<file path="src/rtl/freq_meter_pkg.sv">
// Shared definitions for the gated-window frequency meter.
package freq_meter_pkg;

    // Measurement FSM states
    typedef enum logic [1:0] {
        IDLE   = 2'd0,
        SETTLE = 2'd1,
        GATE   = 2'd2
    } state_t;

    // Consecutive equal samples required by the optional glitch filter
    localparam int unsigned FILT_LEN = 3;

endpackage

</file>
<file path="src/rtl/freq_meter_edge_sync_detect.sv">
// Synchroniser, optional stability filter and rising-edge strobe for an async input.
// Optional feature: FREQ_METER_GLITCH_FILTER_EN adds a FILT_LEN-sample stability filter.
module edge_sync_detect
    import freq_meter_pkg::*;
#(
    parameter int unsigned SYNC_STAGES = 2
) (
    input  logic BOARD_CLK,
    input  logic BOARD_RSTN,
    input  logic d,
    output logic rise
);

    logic [SYNC_STAGES-1:0] sync_q;
    logic                   lvl;
    logic                   lvl_q;

    // Metastability synchroniser chain
    always_ff @(posedge BOARD_CLK or negedge BOARD_RSTN) begin
        if (!BOARD_RSTN) sync_q <= '0;
        else             sync_q <= {sync_q[SYNC_STAGES-2:0], d};
    end

`ifdef FREQ_METER_GLITCH_FILTER_EN
    logic [FILT_LEN-2:0] hist_q;
    logic                filt_q;
    logic [FILT_LEN-1:0] window;

    assign window = {hist_q, sync_q[SYNC_STAGES-1]};

    // Filtered level follows the input only after FILT_LEN equal samples
    always_ff @(posedge BOARD_CLK or negedge BOARD_RSTN) begin
        if (!BOARD_RSTN) begin
            hist_q <= '0;
            filt_q <= 1'b0;
        end else begin
            hist_q <= window[FILT_LEN-2:0];
            if (window == '1)      filt_q <= 1'b1;
            else if (window == '0) filt_q <= 1'b0;
        end
    end

    assign lvl = filt_q;
`else
    assign lvl = sync_q[SYNC_STAGES-1];
`endif

    // Previous level for edge detection
    always_ff @(posedge BOARD_CLK or negedge BOARD_RSTN) begin
        if (!BOARD_RSTN) lvl_q <= 1'b0;
        else             lvl_q <= lvl;
    end

    assign rise = lvl & ~lvl_q;

endmodule

</file>
<file path="src/rtl/freq_meter.sv">
// Gated-window frequency meter: counts rising edges of sig_in per GATE_CYCLES window.
// Optional feature: FREQ_METER_GLITCH_FILTER_EN (stability filter, longer SETTLE).
module freq_meter
    import freq_meter_pkg::*;
#(
    parameter int unsigned CLK_HZ      = 12000000,
    parameter int unsigned GATE_CYCLES = CLK_HZ,
    parameter int unsigned CNT_W       = 24,
    parameter int unsigned SYNC_STAGES = 2
) (
    input  logic             BOARD_CLK,
    input  logic             BOARD_RSTN,
    input  logic             en,
    input  logic             sig_in,
    output logic [CNT_W-1:0] freq_out,
    output logic             freq_valid,
    output logic             overflow
);

    localparam int unsigned GATE_W = $clog2(GATE_CYCLES);
`ifdef FREQ_METER_GLITCH_FILTER_EN
    localparam int unsigned SETTLE_CYCLES = SYNC_STAGES + FILT_LEN;
`else
    localparam int unsigned SETTLE_CYCLES = SYNC_STAGES;
`endif
    localparam int unsigned SET_W = $clog2(SETTLE_CYCLES);
    localparam logic [CNT_W-1:0] CNT_MAX = '1;

    state_t             state_q, state_d;
    logic [GATE_W-1:0]  gate_q, gate_d;
    logic [SET_W-1:0]   settle_q, settle_d;
    logic [CNT_W-1:0]   edge_q, edge_d;
    logic               wovf_q, wovf_d;
    logic [CNT_W-1:0]   freq_d;
    logic               ovf_d;
    logic               valid_d;
    logic               rise;
    logic               at_max;
    logic [CNT_W-1:0]   sum_sat;
    logic               sum_ovf;

    edge_sync_detect #(
        .SYNC_STAGES (SYNC_STAGES)
    ) u_edge (
        .BOARD_CLK  (BOARD_CLK),
        .BOARD_RSTN (BOARD_RSTN),
        .d          (sig_in),
        .rise       (rise)
    );

    // State, counters and output registers
    always_ff @(posedge BOARD_CLK or negedge BOARD_RSTN) begin
        if (!BOARD_RSTN) begin
            state_q    <= IDLE;
            gate_q     <= '0;
            settle_q   <= '0;
            edge_q     <= '0;
            wovf_q     <= 1'b0;
            freq_out   <= '0;
            overflow   <= 1'b0;
            freq_valid <= 1'b0;
        end else begin
            state_q    <= state_d;
            gate_q     <= gate_d;
            settle_q   <= settle_d;
            edge_q     <= edge_d;
            wovf_q     <= wovf_d;
            freq_out   <= freq_d;
            overflow   <= ovf_d;
            freq_valid <= valid_d;
        end
    end

    // Next-state, saturating edge count and window close
    always_comb begin
        state_d  = state_q;
        gate_d   = gate_q;
        settle_d = settle_q;
        edge_d   = edge_q;
        wovf_d   = wovf_q;
        freq_d   = freq_out;
        ovf_d    = overflow;
        valid_d  = 1'b0;

        at_max  = (edge_q == CNT_MAX);
        sum_sat = (rise && !at_max) ? edge_q + CNT_W'(1) : edge_q;
        sum_ovf = wovf_q | (rise & at_max);

        case (state_q)
            IDLE: begin
                gate_d   = '0;
                settle_d = '0;
                edge_d   = '0;
                wovf_d   = 1'b0;
                if (en) state_d = SETTLE;
            end
            SETTLE: begin
                if (settle_q == SET_W'(SETTLE_CYCLES - 1)) begin
                    settle_d = '0;
                    state_d  = GATE;
                end else begin
                    settle_d = settle_q + SET_W'(1);
                end
            end
            GATE: begin
                if (gate_q == GATE_W'(GATE_CYCLES - 1)) begin
                    freq_d  = sum_sat;
                    ovf_d   = sum_ovf;
                    valid_d = 1'b1;
                    gate_d  = '0;
                    edge_d  = '0;
                    wovf_d  = 1'b0;
                end else begin
                    gate_d  = gate_q + GATE_W'(1);
                    edge_d  = sum_sat;
                    wovf_d  = sum_ovf;
                end
            end
            default: state_d = IDLE;
        endcase

        // Disable discards the partial window but keeps the last result
        if (!en) begin
            state_d  = IDLE;
            gate_d   = '0;
            settle_d = '0;
            edge_d   = '0;
            wovf_d   = 1'b0;
            valid_d  = 1'b0;
            freq_d   = freq_out;
            ovf_d    = overflow;
        end
    end

endmodule
</file>
<file path="config.mk">
export PLATFORM = asap7
export DESIGN_NAME = freq_meter
export DESIGN_NICKNAME = d
export VERILOG_FILES = /design/src/rtl/freq_meter_pkg.sv /design/src/rtl/freq_meter_edge_sync_detect.sv /design/src/rtl/freq_meter.sv
export SDC_FILE = /design/constraint.sdc
export NUM_CORES = 1
export LEC_CHECK = 0
export BUFFER_PORTS_ARGS = -buffer_cell BUFx2_ASAP7_75t_R
export CAP_MARGIN = 0
export CORE_MARGIN = 0.75
export CORE_UTILIZATION = 35
export CORNER = TC
export CTS_CLUSTER_DIAMETER = 15
export CTS_CLUSTER_SIZE = 16
export DETAILED_ROUTE_END_ITERATION = 12
export PLACE_DENSITY = 0.59
export REMOVE_ABC_BUFFERS = 1
export SLEW_MARGIN = 15
export SYNTH_ARGS = -nofsm -noshare
export SYNTH_HDL_FRONTEND = slang
export SYNTH_HIERARCHICAL = 1
export SYNTH_MINIMUM_KEEP_SIZE = 0
export SYNTH_SLANG_ARGS = --single-unit
</file>
<file path="constraint.sdc">
# times in ps, capacitances in fF
create_clock -name BOARD_CLK -period 440 [get_ports BOARD_CLK]
set_clock_uncertainty 10 [all_clocks]
set_input_delay 44 -clock BOARD_CLK [delete_from_list [all_inputs] [get_ports BOARD_CLK]]
set_output_delay 44 -clock BOARD_CLK [all_outputs]
set_load 2 [all_outputs]
</file>
==> results.json, run 1 <==
{
  "run_status": "completed",
  "detail-route-antenna-nets": 0,
  "fmaxAchievable_mhz": 2630,
  "top_layer": "M5",
  "timing.final.setup_violations": 0,
  "rr_worst_depth": 6,
  "synthDistinctLibCells": 41,
  "share_of_synthesized_cell_area_in_full_adder_half_adder_and_majority_cells": 0,
  "postRouteWirelength_um": 1110,
  "grt_max_degree": 49,
  "cts.clk_slew.worst_paths_ps": 25,
  "die_height_um": 14.9,
  "ctsLongestPathBuffers": 2,
  "syn-instance-count": 421,
  "core-area_um2": 176,
  "leading_cell_types_in_the_layout_fill_and_taps_excluded": "DFFASRHQNx1_ASAP7_75t_R, TIEHIx1_ASAP7_75t_R, INVx1_ASAP7_75t_R",
  "clock_sinks": 81,
  "die_width_um": 14.9,
  "dominant_synthesized_flop_cell": "DFFASRHQNx1_ASAP7_75t_R",
  "cap_viol_max_count": 0,
  "path_cells": "OR4x1, OR5x1, OR3x2, AND3x2, OR3x1, OAI21x1",
  "cts_inserted_buffers": 9,
  "track_usage": 0.0647,
  "cts.repair.resized": 0,
  "grt_pass1_wl_um": 1890,
  "dr_total_vias": 4156,
  "synth-seq-cells": 81,
  "insertedDiodeCount": 0,
  "setup_tns_ps": 0,
  "sequential_to_total_area_share_from_yosys_stat": 0.491,
  "relSlewSlack": 0.480,
  "m4_length_um": 80,
  "worst_path_max_delay_cell": "OR5x1_ASAP7_75t_R",
  "crit_buf_inv": 0,
  "ctsHtreeMaxLevel": 3,
  "fin_crit_sh": 0.865,
  "finalMaxSlewViolations": 0,
  "regToRegStartpoint": "edge_q[18]",
  "rows": 49,
  "worst_path_largest_cell_delay_ps": 85,
  "drt-wirelength-per-cell_um": 1.74,
  "vdd.ir_drop.worst_mv": 1.47,
  "pwr_density_nw_per_um2": 4280,
  "drt-initial-drc-count": 115,
  "syn-cell-area_um2": 62.5,
  "proportion_of_register_bits_with_asynchronous_set_or_reset_after_synthesis": 1.00,
  "vias_per_cell": 6.52,
  "globalRoute.totalOverflow": 0,
  "crit_path_end_kind": "flip-flop",
  "power.leakage_uw": 0.0538,
  "detailroute.wirelength.m3_um": 565,
  "path_max_fanout": 8,
  "report.final.hold_viol_count": 0,
  "initial_core_util": 0.354,
  "synth_simple_gate_area_frac": 0.239,
  "path_delay_family": "simple AND/OR/NAND/NOR gates",
  "synth_compound_gate_area_share": 0.159,
  "dp.cells": 616,
  "drcViolationCount": 0,
  "synth_xor_area_frac": 0.0474,
  "routabilityCongestion": 0.528,
  "drive_above_1_share": 0.256,
  "area_growth_pct": 15.9,
  "synth.yosys.warnings": 33,
  "timing.hold.worst.class": "input pin to asynchronous set/reset pin",
  "final_nets": 538,
  "regToRegEndpoint": "freq_out[9]",
  "detailed_routing_iterations_pass_1": 4,
  "worst-setup-path-type": "flip-flop to flip-flop",
  "worst_ep_required_time_ps": 476,
  "cts_tree": "done",
  "post-dp-hpwl_um": 758,
  "final_period_minus_worst_setup_slack_ps": 381,
  "vias_in_the_first_global_route": 3851,
  "r2r_setup_slk_ps": 59,
  "unrepaired_setup_endpoints_after_global_routing": "false",
  "largest_family_of_logic_cells_by_synthesized_area": "simple AND/OR/NAND/NOR gates",
  "worstPathArrival_ps": 416,
  "clockRootBuffer": "BUFx4_ASAP7_75t_R",
  "io_pins": 30,
  "start_kind": "flip-flop",
  "drt-m2-wl_um": 444,
  "finalNonFillerCells": 637,
  "worst_slew_pin_tran_ps": 167,
  "clock_latency_ps": 64,
  "post_synth.cell_area_avg_um2": 0.148,
  "design.die.area_um2": 221,
  "port_buffers": 29
}
-- worst reg2reg max path: cells and delay by family, from the launching register on --
| family | cells | stage delay, ps |
|---|---|---|
| flops | 1 | 81 |
| simple gates | 5 | 263 |
| compound gates | 1 | 9 |
-- power breakdown --
part | leakage (uW) | internal [uW] | switching [uW]
sequential | 0.0122 | 129 | 1.09
clock | 0.00268 | 82.6 | 75.7
combinational | 0.0389 | 4.71 | 16.9
-- what timing repair did --
item                                   CTS  global route
hold buffers                             5             0
setup buffers                            0             0
endpoints found under the hold margin   27             0
-- flip-flops by register name, indices dropped and copies added, names as in the netlist --
register and flops:
wovf_q 1, freq_out 24, freq_valid 1, state_q 2
u_edge/lvl_q 1, overflow 1, gate_q 24, settle_q 1
edge_q 24, u_edge/sync_q 2
-- through the flow --
step	hold slack (ps)	setup slack, ps	cell area [um2]	utilization	total power, uW
after global placement	37.6	60.3	70.0	0.397	155
after global routing	7.11	49.4	72.4	0.410	323
final	7.80	59.5	72.4	0.410	310
after detailed placement	37.9	58.6	70.0	0.397	155
after floorplan	12.8	72.0	64.6	-	148
after CTS	9.93	59.2	72.4	0.410	314
-- cell families after synthesis --
family | Yosys count
buf+inv | 72
flops | 81
xor+xnor | 18
other cells | 2
simple gates | 155
compound gates | 93
-- Yosys cell counts, drive strengths merged, types with 7 or more instances --
| cell | n | area [um2] |
|---|---|---|
| AND2 | 29 | 2.65 |
| AND3 | 35 | 3.11 |
| AO21 | 34 | 3.03 |
| AOI21 | 9 | 1.05 |
| BUF | 15 | 1.34 |
| DFFASRHQN | 81 | 30.7 |
| INV | 57 | 2.54 |
| NAND2 | 15 | 1.37 |
| NOR2 | 15 | 1.37 |
| OA21 | 12 | 1.22 |
| OAI21 | 23 | 2.68 |
| OR2 | 9 | 0.787 |
| OR3 | 21 | 1.87 |
| OR4 | 12 | 1.24 |
| XNOR2 | 11 | 1.84 |
| XOR2 | 7 | 1.12 |
-- routing by layer --
metal  vias to the layer above  global-route usage
M4                          28              0.0230
M5                           0              0.0150
M6                           0                   0
M1                        1563                   -
M2                        2371               0.150
M3                         194               0.128
M7                           -                   0
-- layout make-up --
class / count / area, um2
Clock buffer: 14 / 1.88
Clock inverter: 2 / 0.175
Fill cell: 887 / 104
Inverter: 57 / 2.54
Multi-Input combinational cell: 266 / 27.8
Sequential cell: 81 / 30.7
Tap cell: 98 / 2.86
Tie cell: 81 / 3.54
Timing Repair Buffer: 38 / 2.89
-- how the worst max path moves through the flow --
stage / startpoint / endpoint / slack, ps / cells past startpoint
after floorplan: edge_q[12] / freq_out[9] / 72 / 6
after global placement: edge_q[18] / freq_out[9] / 60 / 6
after detailed placement: edge_q[18] / freq_out[9] / 59 / 6
after CTS: edge_q[18] / freq_out[9] / 59 / 6
after global routing: edge_q[18] / freq_out[9] / 49 / 6
final: edge_q[18] / freq_out[9] / 59 / 6
No activity file was read; power rests on OpenSTA's default activity.
==> run 2: changes to the inputs <==
--- a/config.mk
+++ b/config.mk
@@ -8,12 +8,12 @@
 export BUFFER_PORTS_ARGS = -buffer_cell BUFx2_ASAP7_75t_R
 export CAP_MARGIN = 0
 export CORE_MARGIN = 0.75
-export CORE_UTILIZATION = 35
+export CORE_UTILIZATION = 55
 export CORNER = TC
 export CTS_CLUSTER_DIAMETER = 15
 export CTS_CLUSTER_SIZE = 16
 export DETAILED_ROUTE_END_ITERATION = 12
-export PLACE_DENSITY = 0.59
+export PLACE_DENSITY = 0.77
 export REMOVE_ABC_BUFFERS = 1
 export SLEW_MARGIN = 15
 export SYNTH_ARGS = -nofsm -noshare
==> run 2 against run 1 <==
  * Highest routed layer unchanged
  * Global-route usage grew 2.6 points
  * Non-clock buffer count grew 1
  * Clock power shrank 17%
  * Critical path type unchanged
  * Fmax shrank 0.82%
  * Via count shrank 1.6%
  * Sequential power is essentially flat
  * Sequential share of layout area grew 0.58 points
  * Setup slack lost 3.1 ps
  * First-iteration DRC count grew 35%
==> results.json, run 2 (synthesis gave the netlist of run 1 again) <==
{
  "run_status": "completed",
  "timing.final.setup_violations": 0,
  "post-route-worst-setup-slack_ps": 56.4,
  "die_width_um": 12.2,
  "insertedDiodeCount": 0,
  "vias_per_cell": 6.63,
  "detail-route-antenna-nets": 0,
  "area_growth_pct": 14.3,
  "regToRegStartpoint": "edge_q[18]",
  "clockRootBuffer": "BUFx4_ASAP7_75t_R",
  "timing.hold.worst.class": "input pin to asynchronous set/reset pin",
  "core-area_um2": 112,
  "clock_latency_ps": 63,
  "design.die.area_um2": 148,
  "finalNonFillerCells": 617,
  "post_cts.repair.setup_buffers": 0,
  "detailroute.wirelength.m3_um": 569,
  "worst_path_largest_cell_delay_ps": 85,
  "final_nets": 539,
  "initial_core_util": 0.558,
  "vdd.ir_drop.worst_mv": 2.25,
  "layout.cell_area.non_filler_um2": 71.4,
  "registers_with_the_most_flip_flops": "edge_q (24), freq_out (24), gate_q (24)",
  "clock_sinks": 81,
  "final_util": 0.638,
  "unrepaired_setup_endpoints_after_global_routing": "false",
  "r2r_setup_slk_ps": 56,
  "power.leakage_uw": 0.0531,
  "detailed_routing_iterations_pass_1": 4,
  "dpl_worst_slack_ps": 58.1,
  "rows": 39,
  "io_pins": 30,
  "globalRoute.totalOverflow": 0,
  "fmaxAchievable_mhz": 2610,
  "setup_tns_ps": 0,
  "port_buffers": 29,
  "cap_viol_max_count": 0,
  "dp.cells": 596,
  "rr_worst_depth": 6,
  "drt-initial-drc-count": 155,
  "placed_area_um2": 69.4,
  "cts_inserted_buffers": 9,
  "hold_buffers": 5,
  "track_usage": 0.0906,
  "postRouteWirelength_um": 1050,
  "finalMaxSlewViolations": 0,
  "drcViolationCount": 0,
  "cts.clk_slew.worst_paths_ps": 25,
  "worst_path_max_delay_cell": "OR5x1_ASAP7_75t_R",
  "worst_slew_pin_tran_ps": 164,
  "m4_length_um": 85,
  "pwr_density_nw_per_um2": 3960,
  "final_period_minus_worst_setup_slack_ps": 384,
  "ctsHtreeMaxLevel": 3,
  "grt_pass1_wl_um": 1770,
  "drt-wirelength-per-cell_um": 1.70,
  "n_fill_cell": 581,
  "ctsLongestPathBuffers": 2,
  "report.final.hold_viol_count": 0,
  "worst-setup-path-type": "flip-flop to flip-flop",
  "die_height_um": 12.2,
  "routabilityCongestion": 0.578,
  "path_max_fanout": 8,
  "path_cells": "OR4x1, OR5x1, OR3x2, AND3x2, OR3x1, OAI21x1",
  "relSlewSlack": 0.486,
  "start_kind": "flip-flop",
  "worst_ep_required_time_ps": 473,
  "grt_max_degree": 69,
  "drive_above_1_share": 0.256,
  "cts.repair.resized": 0,
  "worstPathArrival_ps": 417,
  "vias_in_the_first_global_route": 3922,
  "crit_path_end_kind": "flip-flop",
  "post-dp-hpwl_um": 738,
  "dr_total_vias": 4090,
  "leading_cell_types_in_the_layout_fill_and_taps_excluded": "DFFASRHQNx1_ASAP7_75t_R, TIEHIx1_ASAP7_75t_R, INVx1_ASAP7_75t_R",
  "regToRegEndpoint": "freq_out[9]",
  "cts_tree": "done",
  "fin_crit_sh": 0.872,
  "drt-m2-wl_um": 367
}
## run 2: power breakdown
| group | internal (uW) | leakage [uW] | switching (uW) |
|---|---|---|---|
| sequential | 129 | 0.0122 | 1.13 |
| combinational | 4.83 | 0.0390 | 16.9 |
| clock | 60.1 | 0.00191 | 70.6 |
| total | 194 | 0.0531 | 88.7 |
## run 2: per-layer routing
layer  up-vias  part of all wire  GRT usage
M6           0                 0          0
M3         219              0.54      0.193
M4          32             0.081     0.0177
M7           -                 0          0
M5           0             0.028     0.0312
M1        1562                 -          -
M2        2277              0.35      0.202
## run 2: layout make-up
class	instances	area, um2	share of cell area
inverters	57	2.54	0.0355
repair buffers	39	2.96	0.0414
flip-flops and latches	81	30.7	0.430
well taps	78	2.27	0.0318
clock inverters	2	0.146	0.00204
clock buffers	13	1.44	0.0202
tie cells	81	3.54	0.0496
multi-input cells	266	27.8	0.390
## run 2: per-stage QoR
stage	total power [uW]	hold WS, ps
after floorplan	148	12.8
after global placement	155	36.9
after detailed placement	155	38.0
after CTS	284	1.03
after global routing	293	2.07
final	283	2.91
## run 2: worst max path at each step
stage | from | to | slack (ps) | depth (start not counted)
global route | edge_q[18] | freq_out[9] | 47 | 6
floorplan | edge_q[12] | freq_out[9] | 72 | 6
global placement | edge_q[18] | freq_out[9] | 61 | 6
detailed placement | edge_q[18] | freq_out[9] | 58 | 6
CTS | edge_q[18] | freq_out[9] | 58 | 6
finish | edge_q[18] | freq_out[9] | 56 | 6
## run 2: worst max-delay path, delay by kind of cell, from the launching register on
kind | cells | cell delay, ps
AND/OR/NAND/NOR | 5 | 262
flip-flops | 1 | 81
AO/OA/AOI/OAI | 1 | 10
